Note: the PDK is modified. The flow below ran on IHP SG13G2 with a modified .lib file, in which the cells' delays, pin capacitances and power were randomly rescaled. The results are therefore not those of the original IHP SG13G2. The other PDK files (.lef, .gds, wire RC) are unchanged.

==> src/rtl/vga_clk_generator.sv <==
// rtl/vga_clk_generator.sv - VGA raster timing generator: pixel/line counters, syncs, blank and strobes
module vga_clk_generator #(
    parameter bit HPOL       = 1'b1,
    parameter bit VPOL       = 1'b1,
    parameter int FRAME_RATE = 85,
    parameter int HACTIVE    = 640,
    parameter int HFP        = 16,
    parameter int HSLEN      = 96,
    parameter int HBP        = 48,
    parameter int VACTIVE    = 480,
    parameter int VFP        = 10,
    parameter int VSLEN      = 2,
    parameter int VBP        = 33,
    parameter int CW         = 11
) (
    input  logic          pclk,
    input  logic          reset,
    output logic [CW-1:0] out_hcnt,
    output logic [CW-1:0] out_vcnt,
    output logic          out_hsync,
    output logic          out_vsync,
    output logic          out_blank,
    output logic          out_hcycle,
    output logic          out_vcycle
);

    localparam int HTOTAL = HACTIVE + HFP + HSLEN + HBP;
    localparam int VTOTAL = VACTIVE + VFP + VSLEN + VBP;

    // Thresholds carry one extra bit so a sync window ending exactly at
    // 2^CW (zero back porch, full-width total) does not wrap to zero.
    localparam logic [CW:0]   H_ACT_END = (CW+1)'(HACTIVE);
    localparam logic [CW:0]   HS_START  = (CW+1)'(HACTIVE + HFP);
    localparam logic [CW:0]   HS_END    = (CW+1)'(HACTIVE + HFP + HSLEN);
    localparam logic [CW:0]   V_ACT_END = (CW+1)'(VACTIVE);
    localparam logic [CW:0]   VS_START  = (CW+1)'(VACTIVE + VFP);
    localparam logic [CW:0]   VS_END    = (CW+1)'(VACTIVE + VFP + VSLEN);
    localparam logic [CW-1:0] H_LAST    = CW'(HTOTAL - 1);
    localparam logic [CW-1:0] V_LAST    = CW'(VTOTAL - 1);

    // Reject geometries the counters cannot represent at elaboration time.
    if (HTOTAL > (1 << CW) || VTOTAL > (1 << CW)) begin : g_bad_width
        $error("vga_clk_generator: HTOTAL/VTOTAL exceed counter width CW");
    end
    if (FRAME_RATE <= 0 || HACTIVE <= 0 || VACTIVE <= 0) begin : g_bad_geom
        $error("vga_clk_generator: FRAME_RATE, HACTIVE and VACTIVE must be positive");
    end

    logic [CW-1:0] hcnt_q, hcnt_d;
    logic [CW-1:0] vcnt_q, vcnt_d;
    logic          line_end;
    logic [CW:0]   hx, vx;

    // Next-count logic: column wraps at the line end, line advances only then.
    always_comb begin
        hcnt_d   = hcnt_q;
        vcnt_d   = vcnt_q;
        line_end = (hcnt_q == H_LAST);
        if (line_end) begin
            hcnt_d = '0;
            if (vcnt_q == V_LAST) begin
                vcnt_d = '0;
            end else begin
                vcnt_d = vcnt_q + CW'(1);
            end
        end else begin
            hcnt_d = hcnt_q + CW'(1);
        end
    end

    // Counter registers; reset parks the raster at the top-left pixel.
    always_ff @(posedge pclk or posedge reset) begin
        if (reset) begin
            hcnt_q <= '0;
            vcnt_q <= '0;
        end else begin
            hcnt_q <= hcnt_d;
            vcnt_q <= vcnt_d;
        end
    end

    // Zero-latency decode so every output lines up with the counters it came from.
    always_comb begin
        hx         = {1'b0, hcnt_q};
        vx         = {1'b0, vcnt_q};
        out_hcnt   = hcnt_q;
        out_vcnt   = vcnt_q;
        out_hsync  = ((hx >= HS_START) && (hx < HS_END)) ? HPOL : ~HPOL;
        out_vsync  = ((vx >= VS_START) && (vx < VS_END)) ? VPOL : ~VPOL;
        out_blank  = (hx >= H_ACT_END) || (vx >= V_ACT_END);
        out_hcycle = line_end;
        out_vcycle = line_end && (vcnt_q == V_LAST);
    end

endmodule

==> config.mk <==
export PLATFORM = ihp-sg13g2
export DESIGN_NAME = vga_clk_generator
export DESIGN_NICKNAME = d
export VERILOG_FILES = /design/src/rtl/vga_clk_generator.sv
export SDC_FILE = /design/constraint.sdc
export NUM_CORES = 1
export LEC_CHECK = 0
export ABC_CLOCK_PERIOD_IN_PS = 3050
export BUFFER_PORTS_ARGS = -buffer_cell sg13g2_buf_2
export CELL_PAD_IN_SITES_DETAIL_PLACEMENT = 1
export CELL_PAD_IN_SITES_GLOBAL_PLACEMENT = 1
export CORE_MARGIN = 20
export CORE_UTILIZATION = 47
export CTS_BUF_LIST = sg13g2_buf_8
export CTS_CLUSTER_SIZE = 4
export DETAILED_ROUTE_END_ITERATION = 6
export GPL_ROUTABILITY_DRIVEN = 0
export LIB_FILES = /design/modified/sg13g2_stdcell_typ_1p20V_25C.lib
export PLACE_DENSITY_LB_ADDON = 0.1
export SETUP_SLACK_MARGIN = 0.05
export SYNTH_ARGS = -nofsm -noshare
export SYNTH_HDL_FRONTEND = slang
export SYNTH_SLANG_ARGS = --single-unit
==> constraint.sdc <==
create_clock -name pclk -period 3.05 [get_ports pclk]
set_clock_uncertainty 0.15 [all_clocks]
set_input_delay 0.4575 -clock pclk [delete_from_list [all_inputs] [get_ports pclk]]
set_output_delay 0.4575 -clock pclk [all_outputs]
set_load 0.005 [all_outputs]
==> ihp-sg13g2_excerpts/config.mk <==
# Some lines of ihp-sg13g2/config.mk
# The design's config.mk overrides what is set with ?=.
export DONT_USE_CELLS += \
sg13g2_lgcp_1 \
sg13g2_sighold \
sg13g2_slgcp_1 \
sg13g2_dfrbp_2
export IO_PLACER_V ?= Metal2
export IO_PLACER_H ?= Metal3
export MIN_ROUTING_LAYER    ?= Metal2
export MAX_ROUTING_LAYER    ?= Metal5
==> ihp-sg13g2_excerpts/tech.lef <==
# Some lines of ihp-sg13g2/lef/sg13g2_tech.lef
LAYER Metal2
  TYPE ROUTING ;
  DIRECTION VERTICAL ;
  PITCH 0.48 ;
  WIDTH 0.20 ;
END Metal2
LAYER Metal3
  TYPE ROUTING ;
  DIRECTION HORIZONTAL ;
  PITCH 0.42 ;
  WIDTH 0.20 ;
END Metal3
LAYER Metal4
  TYPE ROUTING ;
  DIRECTION VERTICAL ;
  PITCH 0.48 ;
  WIDTH 0.20 ;
END Metal4
LAYER Metal5
  TYPE ROUTING ;
  DIRECTION HORIZONTAL ;
  PITCH 0.42 ;
  WIDTH 0.20 ;
END Metal5
# Some lines of ihp-sg13g2/lef/sg13g2_stdcell.lef
SITE CoreSite
  CLASS CORE ;
  SIZE 0.48 BY 3.78 ;
END CoreSite
==> ihp-sg13g2_excerpts/setRC.tcl <==
# Some lines of ihp-sg13g2/setRC.tcl
# Resistance in kohm and capacitance in pF, per um of wire. Final timing uses extracted values instead.
set_layer_rc -layer Metal2 -resistance 2.53519E-03 -capacitance 1.69121E-04
set_layer_rc -layer Metal3 -resistance 1.54329E-03 -capacitance 1.82832E-04
set_layer_rc -layer Metal4 -resistance 6.31424E-04 -capacitance 1.66454E-04
set_layer_rc -layer Metal5 -resistance 6.84051E-04 -capacitance 8.57431E-05
set_wire_rc -signal -resistance 2.07259E-03 -capacitance 1.73072E-04
set_wire_rc -clock -resistance 2.48603E-03 -capacitance 1.44812E-04
==> ihp-sg13g2_excerpts/modified/cells.lib <==
/* modified .lib (not the original values) */
/* Excerpt of the modified library that the flow read. Cells: for some kinds of gate, the type with
   the most total area after synthesis of run 1. Some cells of the worst setup path after layout of
   run 1 are included. Delay tables are given for some arcs of that path, cut to the rows and
   columns near its slews and loads. The other tables are samples, cut to their first index points.
   Other cells, attributes and tables are omitted. */
/* /design/modified/sg13g2_stdcell_typ_1p20V_25C.lib (modified) */
library (sg13g2_stdcell_typ_1p20V_25C) {
  delay_model : table_lookup;
  capacitive_load_unit (1,pf);
  leakage_power_unit : "1pW";
  time_unit : "1ns";
  voltage_unit : "1V";
  input_threshold_pct_fall : 50;
  input_threshold_pct_rise : 50;
  nom_voltage : 1.2;
  output_threshold_pct_fall : 50;
  output_threshold_pct_rise : 50;
  slew_lower_threshold_pct_fall : 20;
  slew_lower_threshold_pct_rise : 20;
  slew_upper_threshold_pct_fall : 80;
  slew_upper_threshold_pct_rise : 80;
  power_lut_template (POWER_7x7ds1) {
    variable_1 : input_transition_time;
    variable_2 : total_output_net_capacitance;
  }
  lu_table_template (TIMING_DELAY_7x7ds1) {
    variable_1 : input_net_transition;
    variable_2 : total_output_net_capacitance;
  }
  power_lut_template (passive_POWER_7x1ds1) {
    variable_1 : input_transition_time;
  }
  cell (sg13g2_a21o_1) {
    area : 12.7008;
    cell_leakage_power : 83.8969;
    pin (X) {
      direction : "output";
      function : "((A1*A2)+B1)";
      timing () {
        related_pin : "A1";
        timing_sense : positive_unate;
        timing_type : combinational;
        cell_rise (TIMING_DELAY_7x7ds1) {
          index_1 ("0.0186, 0.0966, 0.174");
          index_2 ("0.001, 0.0234, 0.039");
          values ( \
            "0.121153, 0.22719, 0.29321", \
            "0.174964, 0.281188, 0.347176", \
            "0.2131, 0.321009, 0.387048" \
          );
        }
      }
    }
    pin (A1) {
      direction : "input";
      capacitance : 0.00317957;
      rise_capacitance : 0.00317068;
      fall_capacitance : 0.00318847;
    }
    pin (A2) {
      direction : "input";
      capacitance : 0.00328459;
      rise_capacitance : 0.00333613;
      fall_capacitance : 0.00323304;
    }
    pin (B1) {
      direction : "input";
      capacitance : 0.00307901;
      rise_capacitance : 0.00315427;
      fall_capacitance : 0.00300375;
    }
  }
  cell (sg13g2_and2_1) {
    area : 9.072;
    cell_leakage_power : 103.208;
    pin (X) {
      direction : "output";
      function : "(A*B)";
      timing () {
        related_pin : "A";
        timing_sense : positive_unate;
        timing_type : combinational;
        cell_rise (TIMING_DELAY_7x7ds1) {
          index_1 ("0.0186, 0.0966");
          index_2 ("0.001, 0.0234");
          values ( \
            "0.103424, 0.210728", \
            "0.15364, 0.262462" \
          );
        }
      }
    }
    pin (A) {
      direction : "input";
      capacitance : 0.00269511;
      rise_capacitance : 0.00269703;
      fall_capacitance : 0.00269318;
    }
    pin (B) {
      direction : "input";
      capacitance : 0.00268829;
      rise_capacitance : 0.00274487;
      fall_capacitance : 0.0026317;
    }
  }
  cell (sg13g2_buf_2) {
    area : 9.072;
    pin (X) {
      direction : "output";
      function : "A";
      timing () {
        related_pin : "A";
        timing_sense : positive_unate;
        timing_type : combinational;
        cell_rise (TIMING_DELAY_7x7ds1) {
          index_1 ("0.0186, 0.0966, 0.174");
          index_2 ("0.001, 0.0468");
          values ( \
            "0.111015, 0.24988", \
            "0.185147, 0.326152", \
            "0.233111, 0.377049" \
          );
        }
      }
    }
    pin (A) {
      direction : "input";
      capacitance : 0.00337885;
      rise_capacitance : 0.00343527;
      fall_capacitance : 0.00332242;
    }
  }
  cell (sg13g2_buf_4) {
    area : 14.5152;
    cell_leakage_power : 249.642;
    pin (X) {
      direction : "output";
      function : "A";
    }
    pin (A) {
      direction : "input";
      capacitance : 0.00477577;
      rise_capacitance : 0.00497837;
      fall_capacitance : 0.00457319;
    }
  }
  cell (sg13g2_dfrbpq_1) {
    area : 48.9888;
    cell_leakage_power : 331.835;
    pin (Q) {
      direction : "output";
      function : "IQ";
      timing () {
        related_pin : "CLK";
        timing_sense : non_unate;
        timing_type : rising_edge;
        cell_rise (TIMING_DELAY_7x7ds1) {
          index_1 ("0.0186, 0.0966, 0.174");
          index_2 ("0.0234, 0.039, 0.0648");
          values ( \
            "0.232634, 0.278116, 0.353579", \
            "0.272687, 0.318291, 0.393378", \
            "0.299513, 0.345105, 0.420181" \
          );
        }
      }
    }
    pin (CLK) {
      direction : "input";
      capacitance : 0.00312974;
      rise_capacitance : 0.00335537;
      fall_capacitance : 0.0028665;
      internal_power () {
        rise_power (passive_POWER_7x1ds1) {
          index_1 ("0.0186, 0.0966, 0.174");
          values ( \
            "0.00817463, 0.00788877, 0.00790831" \
          );
        }
      }
    }
    pin (D) {
      direction : "input";
      capacitance : 0.00160417;
      rise_capacitance : 0.00159277;
      fall_capacitance : 0.00161558;
    }
    pin (RESET_B) {
      direction : "input";
      capacitance : 0.00574793;
      rise_capacitance : 0.00575915;
      fall_capacitance : 0.00573857;
    }
    ff (IQ,IQN) {
      clear : "RESET_B'";
      clocked_on : "CLK";
      next_state : "D";
    }
  }
  cell (sg13g2_inv_1) {
    area : 5.4432;
    cell_leakage_power : 28.3514;
    pin (Y) {
      direction : "output";
      function : "!(A)";
    }
    pin (A) {
      direction : "input";
      capacitance : 0.00335492;
      rise_capacitance : 0.00341546;
      fall_capacitance : 0.00329438;
    }
  }
  cell (sg13g2_inv_4) {
    area : 10.8864;
    pin (Y) {
      direction : "output";
      function : "!(A)";
      timing () {
        related_pin : "A";
        timing_sense : negative_unate;
        timing_type : combinational;
        cell_rise (TIMING_DELAY_7x7ds1) {
          index_1 ("0.0966, 0.174, 0.3294, 0.6408");
          index_2 ("0.001, 0.0936");
          values ( \
            "0.0459777, 0.1877", \
            "0.0561969, 0.237303", \
            "0.0680127, 0.314046", \
            "0.0810423, 0.425003" \
          );
        }
      }
    }
    pin (A) {
      direction : "input";
      capacitance : 0.0131287;
      rise_capacitance : 0.0133641;
      fall_capacitance : 0.0128932;
    }
  }
  cell (sg13g2_mux2_1) {
    area : 18.144;
    cell_leakage_power : 231.559;
    pin (X) {
      direction : "output";
      function : "(!S*A0)+(S*A1)";
      timing () {
        related_pin : "A0";
        timing_sense : positive_unate;
        timing_type : combinational;
        cell_rise (TIMING_DELAY_7x7ds1) {
          index_1 ("0.0186, 0.0966");
          index_2 ("0.001, 0.0234");
          values ( \
            "0.114311, 0.216491", \
            "0.165695, 0.268357" \
          );
        }
      }
    }
    pin (A0) {
      direction : "input";
      capacitance : 0.00311422;
      rise_capacitance : 0.00316177;
      fall_capacitance : 0.00306665;
    }
    pin (A1) {
      direction : "input";
      capacitance : 0.00323076;
      rise_capacitance : 0.00327813;
      fall_capacitance : 0.0031834;
    }
    pin (S) {
      direction : "input";
      capacitance : 0.00565635;
      rise_capacitance : 0.00570818;
      fall_capacitance : 0.00560451;
    }
  }
  cell (sg13g2_nand2_1) {
    area : 7.2576;
    cell_leakage_power : 49.5598;
    pin (Y) {
      direction : "output";
      function : "!(A*B)";
      internal_power () {
        related_pin : "B";
        rise_power (POWER_7x7ds1) {
          index_1 ("0.0186, 0.0966, 0.174");
          index_2 ("0.001, 0.0234");
          values ( \
            "0.0013427, 0.00144426", \
            "0.0012377, 0.00135056", \
            "0.00131778, 0.00130811" \
          );
        }
      }
    }
    pin (A) {
      direction : "input";
      capacitance : 0.00277049;
      rise_capacitance : 0.00281053;
      fall_capacitance : 0.00273045;
    }
    pin (B) {
      direction : "input";
      capacitance : 0.002859;
      rise_capacitance : 0.00297219;
      fall_capacitance : 0.00274579;
    }
  }
  cell (sg13g2_nand2_2) {
    area : 10.8864;
    pin (Y) {
      direction : "output";
      function : "!(A*B)";
      timing () {
        related_pin : "B";
        timing_sense : negative_unate;
        timing_type : combinational;
        cell_fall (TIMING_DELAY_7x7ds1) {
          index_1 ("0.174, 0.3294, 0.6408, 1.263");
          index_2 ("0.001, 0.0468, 0.078");
          values ( \
            "0.121649, 0.346929, 0.467764", \
            "0.150393, 0.436022, 0.571362", \
            "0.187736, 0.575306, 0.741471", \
            "0.242924, 0.782247, 0.998647" \
          );
        }
      }
    }
    pin (A) {
      direction : "input";
      capacitance : 0.00536796;
      rise_capacitance : 0.00545685;
      fall_capacitance : 0.00527907;
    }
    pin (B) {
      direction : "input";
      capacitance : 0.0054846;
      rise_capacitance : 0.00571422;
      fall_capacitance : 0.00525499;
    }
  }
  cell (sg13g2_nor3_1) {
    area : 9.072;
    cell_leakage_power : 82.7232;
    pin (Y) {
      direction : "output";
      function : "!(A+B+C)";
    }
    pin (A) {
      direction : "input";
      capacitance : 0.00355296;
      rise_capacitance : 0.00350475;
      fall_capacitance : 0.00360115;
    }
    pin (B) {
      direction : "input";
      capacitance : 0.00356627;
      rise_capacitance : 0.00355493;
      fall_capacitance : 0.00357762;
    }
    pin (C) {
      direction : "input";
      capacitance : 0.00342054;
      rise_capacitance : 0.00351189;
      fall_capacitance : 0.00332918;
    }
  }
  cell (sg13g2_nor4_1) {
    area : 10.8864;
    pin (Y) {
      direction : "output";
      function : "!(A+B+C+D)";
      timing () {
        related_pin : "C";
        timing_sense : negative_unate;
        timing_type : combinational;
        cell_rise (TIMING_DELAY_7x7ds1) {
          index_1 ("0.174, 0.3294, 0.6408");
          index_2 ("0.001, 0.0234, 0.039");
          values ( \
            "0.17734, 0.531031, 0.766666", \
            "0.208977, 0.594231, 0.832205", \
            "0.251537, 0.708348, 0.96053" \
          );
        }
      }
    }
    pin (A) {
      direction : "input";
      capacitance : 0.00352436;
      rise_capacitance : 0.00348383;
      fall_capacitance : 0.00356489;
    }
    pin (B) {
      direction : "input";
      capacitance : 0.00354354;
      rise_capacitance : 0.00353277;
      fall_capacitance : 0.0035543;
    }
    pin (C) {
      direction : "input";
      capacitance : 0.00350735;
      rise_capacitance : 0.00352368;
      fall_capacitance : 0.00349101;
    }
    pin (D) {
      direction : "input";
      capacitance : 0.00334246;
      rise_capacitance : 0.00345086;
      fall_capacitance : 0.00323406;
    }
  }
  cell (sg13g2_o21ai_1) {
    area : 9.072;
    cell_leakage_power : 67.1192;
    pin (Y) {
      direction : "output";
      function : "!((A1+A2)*B1)";
      timing () {
        related_pin : "A1";
        timing_sense : negative_unate;
        timing_type : combinational;
        cell_rise (TIMING_DELAY_7x7ds1) {
          index_1 ("0.0186, 0.0966");
          index_2 ("0.001, 0.0234");
          values ( \
            "0.0775361, 0.259407", \
            "0.110604, 0.296997" \
          );
        }
      }
    }
    pin (A1) {
      direction : "input";
      capacitance : 0.00411329;
      rise_capacitance : 0.0042263;
      fall_capacitance : 0.00400028;
    }
    pin (A2) {
      direction : "input";
      capacitance : 0.00407553;
      rise_capacitance : 0.0043036;
      fall_capacitance : 0.00384747;
    }
    pin (B1) {
      direction : "input";
      capacitance : 0.00391575;
      rise_capacitance : 0.00402554;
      fall_capacitance : 0.00380596;
    }
  }
  cell (sg13g2_or4_1) {
    area : 14.5152;
    cell_leakage_power : 116.662;
    pin (X) {
      direction : "output";
      function : "(A+B+C+D)";
      timing () {
        related_pin : "A";
        timing_sense : positive_unate;
        timing_type : combinational;
        cell_rise (TIMING_DELAY_7x7ds1) {
          index_1 ("0.0186, 0.0966");
          index_2 ("0.001, 0.0234, 0.039");
          values ( \
            "0.085113, 0.172861, 0.228534", \
            "0.139394, 0.226949, 0.282641" \
          );
        }
      }
    }
    pin (A) {
      direction : "input";
      capacitance : 0.00370063;
      rise_capacitance : 0.00371946;
      fall_capacitance : 0.00368179;
    }
    pin (B) {
      direction : "input";
      capacitance : 0.00357092;
      rise_capacitance : 0.00362112;
      fall_capacitance : 0.00352075;
    }
    pin (C) {
      direction : "input";
      capacitance : 0.00352408;
      rise_capacitance : 0.00359698;
      fall_capacitance : 0.00345119;
    }
    pin (D) {
      direction : "input";
      capacitance : 0.00340667;
      rise_capacitance : 0.0035558;
      fall_capacitance : 0.00325755;
    }
  }
  cell (sg13g2_xnor2_1) {
    area : 14.5152;
    cell_leakage_power : 109.07;
    pin (Y) {
      direction : "output";
      function : "!(A^B)";
      timing () {
        related_pin : "A";
        timing_sense : non_unate;
        timing_type : combinational;
        cell_rise (TIMING_DELAY_7x7ds1) {
          index_1 ("0.0186, 0.0966");
          index_2 ("0.001, 0.0234, 0.039");
          values ( \
            "0.0636434, 0.218106, 0.323326", \
            "0.0958672, 0.255742, 0.361388" \
          );
        }
      }
      internal_power () {
        related_pin : "B";
        rise_power (POWER_7x7ds1) {
          index_1 ("0.0186, 0.0966");
          index_2 ("0.001, 0.0234, 0.039");
          values ( \
            "0.00612509, 0.00609963, 0.00596067", \
            "0.00586545, 0.00598684, 0.00595734" \
          );
        }
      }
    }
    pin (A) {
      direction : "input";
      capacitance : 0.00539692;
      rise_capacitance : 0.00542878;
      fall_capacitance : 0.00536506;
    }
    pin (B) {
      direction : "input";
      capacitance : 0.00488478;
      rise_capacitance : 0.00490523;
      fall_capacitance : 0.00486433;
    }
  }
}
Results with the modified .lib:
# Use of the excerpt's cells after synthesis of run 1
# synth_cells_by_type
lib_cell	count	total_area_um2
dfrbpq_1	22	1077.8
xnor2_1	12	174.2
nand2_1	8	58.1
and2_1	6	54.4
nor3_1	6	54.4
nor4_1	4	43.5
or4_1	2	29.0
inv_1	5	27.2
a21o_1	2	25.4
nand2_2	2	21.8
mux2_1	1	18.1
o21ai_1	2	18.1
buf_4	1	14.5
inv_4	1	10.9
other types (12)	31	335.7
total	105	1963.2

# Cell delays on the worst setup path of the routed design of run 1
# With extracted wires. A load is pins plus wire; the timer also models wire resistance, so a delay can differ from the table's value at that load.
# layout_launch
kind	flip-flop to output port
launch_clk_at_ns	0.3250
# layout_path_arcs
lib_cell	pins	edges	input_wire_delay_ns	in_slew_ns	load_pF	arc_delay_ns
dfrbpq_1	CLK to Q	rise to rise	0.0000	0.0602	0.0275	0.2658
nand2b_1	B to Y	rise to fall	0.0004	0.1233	0.0200	0.2775
nor4_1	C to Y	fall to rise	0.0003	0.2326	0.0121	0.3701
nand2_2	B to Y	rise to fall	0.0001	0.3522	0.0227	0.2920
inv_4	A to Y	fall to rise	0.0003	0.2035	0.0287	0.1162
and2_1	A to X	rise to rise	0.0001	0.0951	0.0211	0.2500
buf_2	A to X	rise to rise	0.0001	0.1498	0.0090	0.2432
# layout_path_end
arrival_ns	2.1413
t_required_ns	2.4425
slack_ns	0.3012

Results with the modified .lib:
==> results of run 1 <==
[state kept, by name (all words and copies together) (netlist names)]
register,flops
out_hcnt,11
out_vcnt,11
[power breakdown]
| group | switching [mW] | internal [mW] |
|---|---|---|
| Clock | 0.0811 | 0.0890 |
| Sequential | 0 | 0.282 |
| Combinational | 0.00420 | 0.000698 |
[worst register-to-register path, delay by kind of cell, from the launching register on]
family | cells | stage delay (ps)
AND/OR/NAND/NOR | 4 | 1130
buffers and inverters | 1 | 360
flip-flops | 1 | 260
XOR/XNOR | 1 | 130
[cells in the mapped netlist (all sizes together) (2+ instances only)]
master  instances  area [sq um]
nand4           3          32.7
nor3            7          70.8
or4             2          29.0
a21oi           2          18.1
nand3           6          54.4
nand2b          2          18.1
and2            6          54.4
dfrbpq         22          1080
nor2            6          43.5
xnor2          12           174
and4            3          47.2
inv             6          38.1
nor4            4          43.5
o21ai           2          18.1
xor2            5          72.6
nand2          10          79.8
a21o            2          25.4
[layout make-up]
cell class / instances / share of cell area, %
Clock buffer: 5 / 4.98
Clock inverter: 2 / 0.460
Inverter: 6 / 1.61
Multi-Input combinational cell: 76 / 35.2
Sequential cell: 22 / 45.5
Timing Repair Buffer: 33 / 12.3
[logic make-up (layout without fill, tap and decap cells)]
kind of cell / after synthesis / count (layout) / synth area share (%)
simple gates: 52 / 52 / 25.8
flops: 22 / 22 / 54.9
xor+xnor: 17 / 17 / 12.6
buf+inv: 7 / 46 / 2.68
compound gates: 6 / 6 / 3.14
mux: 1 / 1 / 0.924
[layer usage]
layer	vias up	GRT usage, %
Metal1	454	-
Metal2	376	13.0
Metal3	6	7.94
Metal4	0	0
Metal5	-	0
[per-stage QoR]
stage                     worst slack, ps  total power [mW]  hold WS, ps
final                                 301             0.457          173
after global routing                  137             0.470          197
after CTS                             337             0.460          182
after detailed placement              734             0.293          165
after global placement                832             0.292          157
after floorplan                      1050             0.291          152
[worst max path at each step]
stage / to / cells after the start / slack (ps)
after global routing: out_vcycle / 6 / 140
final: out_vcycle / 6 / 300
after floorplan: out_vcycle / 6 / 1050
after CTS: out_vcycle / 6 / 340
after global placement: out_vcycle / 6 / 830
after detailed placement: out_vcycle / 6 / 730
==> reports/qor.csv, run 1 <==
stage;metric;value;unit
outcome;status;finished, final reports clean;
final_layout;sequential cell area;1080;sq um
run;max-cap violations;0;
synthesis;mean area per synthesized cell;18.7;sq um
cts;clk slew on worst S/H paths;60;ps
final_layout;share of post-route cells with drive strength above 1;27.8;%
cts;Bufs on Longest Clock Path;2;
setup_path;Arrival @ worst endpoint;2140;ps
global_route;vias in the first global route;931;
pwr;VDD IR-drop max;1290;uV
timing;RSZ-0062 raised after global routing;no;
place;detailed placer's ending HPWL;2.96;mm
cts;# Post-CTS Setup Buffers;0;
place;Post-DP Area;2240;sq um
final_layout;Antenna Cells;0;
die;Row Count;16;
routing;# DRC;0;
synthesis;sequential area share after synthesis;54.9;%
setup_path;Worst path max stage delay;370;ps
place;I/O Buffers;28;
setup_path;WS Path Type;reg2out;
routing;via count;836;
min_path;Hold Path End;out_hcnt[3];
setup_path;CP Data Required Time;2440;ps
routing;Vias/cell;5.81;
setup_path;maximum fanout along the worst path;5;
routing;DR WL Metal3;1.62;mm
cts;clk sinks;22;
final_layout;area occupied by multi-input gates;833;sq um
cts;CTS Buf Count;5;
setup_path;FF-to-FF End;out_hcnt[10];
timing;total negative slack;0;ps
cts;H-tree levels;2;
setup_path;Largest delay share family, worst path;simple AND/OR/NAND/NOR gates;
global_route;initial antenna violation count;0;
synthesis;register bit total from synthesis;22;
timing;final worst-path cycle share;90.1;%
pwr;P_leak;58.8;nW
routing;antenna viol nets, final;0;
setup_path;CP startpoint;out_hcnt[9];
pwr;Cell Pwr Density;193;nW/um^2
global_route;first-pass GRT wire length;5.95;mm
routing;Metal4 wire length;29;um
routing;wire per inst;25.9;um
cts;CTS tree;done;
final_layout;Non-Filler Cell Area, Final;2370;sq um
timing;slew at the pin with the worst max-slew slack;447;ps
min_path;Hold Path Cell Cnt;1;
timing;final hold vios;0;
timing;post-layout min period;2750;ps
timing;Final Max Tran Viols;0;
global_route;GR Overflow Total;0;
setup_path;Critical path buffers and inverters;2;
min_path;hold_sp;out_hcnt[3];
setup_path;setup slack, reg-to-reg;910;ps
final_layout;commonest non-fill, non-tap cell in the layout;buf_2;
routing;DR iter-0 viols;41;
cts;clock root buffer master;buf_8;
synthesis;Yosys cell types;26;
die;Tap Cells;0;
cts;Post-CTS Hold Buffers;0;
final_layout;Fillers;261;
routing;Pre-Repair DR Iteration Count;4;
setup_path;CP Cell Sequence;nand2b_1 > nor4_1 > nand2_2 > inv_4 > and2_1 > buf_2;
timing;Setup Viol. Count Final;0;
cts;worst-skew pair later-pin latency;330;ps
die;die area;10900;sq um
timing;Slew HR;82.2;%
final_layout;Total Nets Final;146;
synthesis;Cell Area, Synth;1960;sq um
cts;post-cts resize count;0;
synthesis;synthesized instance count;105;
setup_path;Critical Path End Type;primary output;
setup_path;Slowest-stage cell, CP;nor4_1;
setup_path;RR Startpoint;out_hcnt[0];
routing;uppermost layer routed;Metal4;
die;Die H;105;um
die;Die X;105;um
final_layout;utilization after layout;60.9;%
timing;max-fanout violation count;0;
global_route;largest net degree at the start of global routing;9;
setup_path;startpoint types;flop;
routing;Metal2 Wirelength;2.08;mm
die;I/O pin cnt;29;
die;Initial Utilization;50.5;%
synthesis;Synthesized Nets;107;
global_route;total track usage;5.06;%
routing;Post-Route WL;3.73;mm
setup_path;Reg2Reg Depth;6;
synthesis;Most used DFF post-synth;dfrbpq_1;
die;core area;3890;sq um
final_layout;most frequent cells in the layout;buf_2 (28), dfrbpq_1 (22), xnor2_1 (12);
place;# placed instances;137;
timing;highest achievable clock rate;364;MHz
final_layout;final cell count without fillers;144;
min_path;Hold Crit Class;reg2reg;
final_layout;Layout Area Growth over Synthesis;20.6;%
synthesis;synth warn;1;
No activity file was read; power rests on OpenSTA's default activity.
==> run 2: changes to the inputs <==
Settings changed: ABC_CLOCK_PERIOD_IN_PS 3050 to 3500.
Clock period 3.05 ns to 3.5 ns, I/O delays scaled along.
Results with the modified .lib:
==> run 2 against run 1 <==
Effect of this change: global-route usage increased by 0.15 points; worst setup slack improved by 460 ps; routed wire length increased by 1.6%; sequential share of layout area unchanged; core utilization unchanged; highest routed layer unchanged.
==> reports/qor.csv, run 2 (synthesis results as in run 1) <==
stage;metric;value;unit;change
outcome;status;finished, final reports clean;;
global_route;busiest grt layer;Metal2;;
routing;antenna viol nets, final;0;;unchanged
final_layout;commonest non-fill, non-tap cell in the layout;buf_2;;
setup_path;Reg2Reg Depth;6;;unchanged
final_layout;utilization after layout;60.9;%;unchanged
timing;max-fanout violation count;0;;unchanged
final_layout;most frequent cells in the layout;buf_2 (28), dfrbpq_1 (22), xnor2_1 (12);;
global_route;routing usage on Metal3;7.97;%;+0.033 points
die;die area;10900;sq um;unchanged
timing;Setup Viol. Count Final;0;;unchanged
pwr;VDD IR-drop max;1260;uV;-2.4%
cts;post-cts resize count;0;;unchanged
global_route;first-pass GRT wire length;6.08;mm;+2.3%
final_layout;sequential cell area;1080;sq um;unchanged
final_layout;Non-Filler Cell Area, Final;2370;sq um;unchanged
final_layout;Total Nets Final;146;;unchanged
setup_path;Critical Path End;out_vcycle;;
die;Row Count;16;;unchanged
cts;# Post-CTS Setup Buffers;0;;unchanged
cts;Bufs on Longest Clock Path;2;;unchanged
global_route;largest net degree at the start of global routing;9;;unchanged
setup_path;maximum fanout along the worst path;5;;unchanged
routing;# DRC;0;;unchanged
cts;clock root buffer master;buf_8;;
place;# placed instances;137;;unchanged
routing;Pre-Repair DR Iteration Count;4;;unchanged
setup_path;startpoint types;flop;;
final_layout;Fillers;255;;-2.3%
run;max-cap violations;0;;unchanged
timing;Final Max Tran Viols;0;;unchanged
place;I/O Buffers;28;;unchanged
timing;final worst-path cycle share;78.2;%;
global_route;Metal2 Usage GRT;13.6;%;+0.64 points
cts;worst-skew pair later-pin latency;320;ps;about the same
cts;clk sinks;22;;unchanged
cts;CTS Buf Count;5;;unchanged
global_route;Metal4 Use GR;0;%;unchanged
pwr;Cell Pwr Density;168;nW/um^2;-13%
cts;CTS tree;done;;
routing;wire per inst;26.3;um;+1.6%
die;Die H;105;um;unchanged
die;Die X;105;um;unchanged
die;I/O pin cnt;29;;unchanged
place;pre-CTS setup slack;1130;ps;+396 ps
global_route;initial antenna violation count;0;;unchanged
die;Tap Cells;0;;unchanged
setup_path;FF-to-FF End;out_hcnt[10];;
timing;RSZ-0062 raised after global routing;no;;
min_path;Hold Crit Class;reg2reg;;
die;core area;3890;sq um;unchanged
routing;via count;832;;-0.48%
cts;clk slew on worst S/H paths;60;ps;about the same
timing;final hold vios;0;;unchanged
min_path;hold_sp;out_hcnt[3];;
place;detailed placer's ending HPWL;3.09;mm;+4.1%
min_path;Hold Path Cell Cnt;1;;unchanged
routing;Vias/cell;5.78;;-0.48%
setup_path;CP startpoint;out_hcnt[9];;
timing;slew at the pin with the worst max-slew slack;439;ps;-8.26 ps
pwr;P_leak;58.8;nW;unchanged
setup_path;RR Startpoint;out_hcnt[0];;
final_layout;area occupied by multi-input gates;833;sq um;unchanged
global_route;vias in the first global route;922;;-0.97%
timing;post-route setup slack;762;ps;+461 ps
timing;Slew HR;82.5;%;+0.33 points
routing;Post-Route WL;3.79;mm;+1.6%
place;Post-DP Area;2240;sq um;unchanged
final_layout;share of post-route cells with drive strength above 1;27.8;%;unchanged
timing;total negative slack;0;ps;unchanged
setup_path;setup slack, reg-to-reg;1320;ps;+410 ps
setup_path;Arrival @ worst endpoint;2060;ps;-80 ps
setup_path;WS Path Type;reg2out;;
cts;Post-CTS Hold Buffers;0;;unchanged
final_layout;final cell count without fillers;144;;unchanged
setup_path;Critical Path End Type;primary output;;
final_layout;Layout Area Growth over Synthesis;20.6;%;unchanged
global_route;GR Overflow Total;0;;unchanged
global_route;total track usage;5.21;%;+0.15 points
die;Initial Utilization;50.5;%;unchanged
timing;post-layout min period;2740;ps;
timing;highest achievable clock rate;365;MHz;
cts;H-tree levels;2;;unchanged
final_layout;Antenna Cells;0;;unchanged
routing;DR iter-0 viols;30;;-27%
setup_path;CP Data Required Time;2820;ps;+380 ps
## run 2: cell counts in the layout (fill, tap and decap cells not counted)
No cell type changed its count.
## run 2: worst min path at each step
stage                   to  slack [ps]
4_1_cts        out_hcnt[3]         180
3_3_place_gp   out_hcnt[3]         160
2_1_floorplan  out_hcnt[3]         150
3_5_place_dp   out_hcnt[3]         170
5_1_grt        out_hcnt[3]         200
6_report       out_hcnt[3]         180
## run 2: where the power goes
group / switching (mW) / total, mW / internal (mW)
combinational: 0.00367 / 0.00429 / 0.000606
sequential: 0 / 0.246 / 0.246
clock: 0.0689 / 0.147 / 0.0775
total: 0.0726 / 0.397 / 0.324
## run 2: cell type report
type / count / area share [%]
clock inverters: 2 / 0.460
clock buffers: 5 / 4.98
repair buffers: 33 / 12.3
flip-flops and latches: 22 / 45.5
multi-input cells: 76 / 35.2
inverters: 6 / 1.61
## run 2: through the flow
| stage | total power [mW] | hold WS [ps] |
|---|---|---|
| floorplan | 0.253 | 152 |
| global placement | 0.255 | 157 |
| detailed placement | 0.255 | 166 |
| CTS | 0.400 | 185 |
| global route | 0.408 | 198 |
| finish | 0.397 | 177 |
## run 2: per-layer routing
metal	wire length (um)	part of all wire, %
Metal4	40	1.1
Metal5	0	0
Metal2	2150	57
Metal3	1600	42
## run 2: worst max-delay path, cell delays in order (launching register included)
cell and delay (ps):
dfrbpq_1 270, nand2b_1 270, nor4_1 350, nand2_2 280, inv_4 100, and2_1 240
buf_2 240
==> run 3: changes to the inputs <==
Settings changed: ABC_AREA set to 1, ABC_CLOCK_PERIOD_IN_PS 3500 to 2500, CORE_UTILIZATION 47 to 39.
Clock period 3.5 ns to 2.5 ns, I/O delays scaled along.
Results with the modified .lib:
==> run 3 against run 2 <==
Effect of this change: cell count up 19%; sequential power up 40%; global-route usage down 0.45 points; sequential share of layout area down 2.4 points; clock power up 43%; non-clock buffer count down 1; combinational power up 43%; core utilization down 10 points; synthesized area up 7.4%; critical path depth down 1; first-iteration DRC count up 20%; final area up 5.7%; critical endpoint unchanged; largest cell class unchanged; largest power group unchanged.
==> reports/qor.csv, run 3 <==
stage;metric;value;unit;change
outcome;status;finished, final reports clean;;
routing;Vias/cell;5.64;;-2.4%
setup_path;Critical Path End Type;primary output;;
cts;post-cts resize count;0;;unchanged
synthesis;most common library cells after synthesis;dfrbpq_1 (22), inv_1 (19), nor3_1 (13);;
synthesis;synthesized instance count;133;;+27%
place;Post-DP Area;2370;sq um;+6.0%
cts;# Post-CTS Setup Buffers;0;;unchanged
final_layout;Non-Filler Cell Area, Final;2500;sq um;+5.7%
final_layout;Total Nets Final;173;;+18%
die;I/O pin cnt;29;;unchanged
place;detailed placer's ending HPWL;3.26;mm;+5.7%
pwr;Cell Pwr Density;224;nW/um^2;+34%
global_route;vias in the first global route;1062;;+15%
cts;clk sinks;22;;unchanged
cts;clock root buffer master;buf_8;;
routing;Post-Route WL;4.07;mm;+7.4%
synthesis;Most used DFF post-synth;dfrbpq_1;;
setup_path;WS Path Type;reg2out;;
synthesis;sequential area share after synthesis;51.1;%;-3.8 points
timing;slew at the pin with the worst max-slew slack;357;ps;-81.7 ps
timing;RSZ-0062 raised after global routing;no;;
cts;clk slew on worst S/H paths;60;ps;about the same
synthesis;register bit total from synthesis;22;;unchanged
setup_path;Arrival @ worst endpoint;1680;ps;-380 ps
cts;CTS tree;done;;
routing;via count;964;;+16%
timing;total negative slack;0;ps;unchanged
timing;max-fanout violation count;0;;unchanged
timing;Setup Viol. Count Final;0;;unchanged
cts;CTS Buf Count;5;;unchanged
pwr;P_leak;91.8;nW;+56%
final_layout;Fillers;353;;+38%
run;max-cap violations;0;;unchanged
cts;worst-skew pair later-pin latency;330;ps;about the same
cts;H-tree levels;2;;unchanged
global_route;initial antenna violation count;0;;unchanged
routing;antenna viol nets, final;0;;unchanged
setup_path;startpoint types;flop;;
final_layout;Antenna Cells;0;;unchanged
final_layout;Layout Area Growth over Synthesis;18.7;%;
global_route;GR Overflow Total;0;;unchanged
die;die area;12900;sq um;+18%
final_layout;most frequent cells in the layout;buf_2 (31), dfrbpq_1 (22), inv_1 (21);;
die;Row Count;18;;+2
timing;Final Max Tran Viols;0;;unchanged
synthesis;Yosys cell types;21;;-19%
cts;Bufs on Longest Clock Path;2;;unchanged
routing;# DRC;0;;unchanged
pwr;VDD IR-drop max;1680;uV;+33%
cts;Post-CTS Hold Buffers;0;;unchanged
timing;final worst-path cycle share;88.4;%;
place;I/O Buffers;28;;unchanged
timing;final hold vios;0;;unchanged
min_path;Hold Crit Class;reg2reg;;
synthesis;mean area per synthesized cell;15.9;sq um;-15%
timing;Slew HR;85.7;%;+3.3 points
synthesis;Cell Area, Synth;2110;sq um;+7.4%
synthesis;Synth area leader;dfrbpq_1;;
die;core area;4960;sq um;+28%
setup_path;maximum fanout along the worst path;5;;unchanged
synthesis;Synthesized Nets;135;;+26%
routing;Pre-Repair DR Iteration Count;4;;unchanged
global_route;total track usage;4.76;%;-0.45 points
setup_path;CP Data Required Time;1980;ps;-840 ps
global_route;largest net degree at the start of global routing;9;;unchanged
die;Die X;114;um;+8.5%
synthesis;synth top area cells;dfrbpq_1 (51%), xnor2_1 (6.9%), nor3_1 (5.6%);;
die;Initial Utilization;42.5;%;-8.0 points
timing;post-layout min period;2210;ps;
synthesis;synth warn;1;;unchanged
synthesis;cell with the most instances after synthesis;dfrbpq_1;;
final_layout;commonest non-fill, non-tap cell in the layout;buf_2;;
die;Tap Cells;0;;unchanged
synthesis;top cell type's share of synthesized area;51.1;%;-3.8 points
die;Die H;114;um;+8.5%
final_layout;share of post-route cells with drive strength above 1;28.7;%;+0.88 points
global_route;first-pass GRT wire length;6.75;mm;+11%
timing;highest achievable clock rate;453;MHz;
routing;DR iter-0 viols;36;;+20%
routing;wire per inst;23.8;um;-9.6%
## run 3: changes by cell type after synthesis, moves of 3 or more
cell     previous run  this run
o21ai_1             2         7
xor2_1              5         1
nor2b_1             1         8
nor3_1              6        13
nand3_1             6        12
nand2_2             2         5
nor2_1              6        11
and2_1              6         0
inv_1               5        19
nor3_2              1         4
## run 3: worst paths after layout
| check | to | from | slack [ps] | depth (start not counted) |
|---|---|---|---|---|
| worst max-delay path | out_vcycle | out_hcnt[0] | 290 | 5 |
| worst min-delay path | out_hcnt[2] | out_hcnt[2] | 200 | 1 |
| worst max register to register | out_vcnt[2] | out_hcnt[0] | 520 | 7 |
| worst min register to register | out_hcnt[2] | out_hcnt[2] | 200 | 1 |
| max in group asynchronous | out_hcnt[10] | reset | 1200 | 3 |
| min in group asynchronous | out_vcnt[3] | reset | 500 | 2 |
## run 3: layer usage
layer,vias to the layer above,GRT usage [%],wire [um]
Metal4,0,0,11
Metal1,524,-,-
Metal3,2,7.87,1870
Metal2,438,11.6,2190
Metal5,-,0,0
## run 3: final cells by class
type                            count  area [sq um]  share of cell area (%)
Inverter                           21           122                    4.86
Clock buffer                        5           118                    4.71
Sequential cell                    22          1080                    43.1
Timing Repair Buffer               32           288                    11.5
Clock inverter                      2          10.9                   0.435
Multi-Input combinational cell     89           885                    35.4
## run 3: worst max-delay path, stage by stage (launching register included)
cell and delay (ps):
dfrbpq_1 260, nand3_1 280, nor3_2 200, nand2_2 170
nor4_1 180, buf_2 260
## run 3: cells by family (layout without fill, tap and decap cells)
group	count (synthesis)	in the layout	synth area share, %
xor gates and xnor gates	11	11	7.57
DFF	22	22	51.1
AOI/OAI and AO/OA	8	8	3.44
buffers and inverters	22	60	6.88
and+or+nand+nor	70	70	31.0
## run 3: metrics by stage
step                util, %  instances  power [mW]  hold slack (ps)  worst slack [ps]
global route           50.4        171       0.581              232               116
finish                 50.4        171       0.561              195               290
global placement       47.8        164       0.357              166               591
CTS                    50.4        171       0.567              199               246
detailed placement     47.8        164       0.357              180               535
floorplan                 -        133       0.355              154               878
## run 3: report_power, final
part | switching (mW) | total, mW | internal, mW
clock | 0.102 | 0.210 | 0.109
sequential | 0 | 0.344 | 0.344
combinational | 0.00521 | 0.00615 | 0.000930
total | 0.107 | 0.561 | 0.454
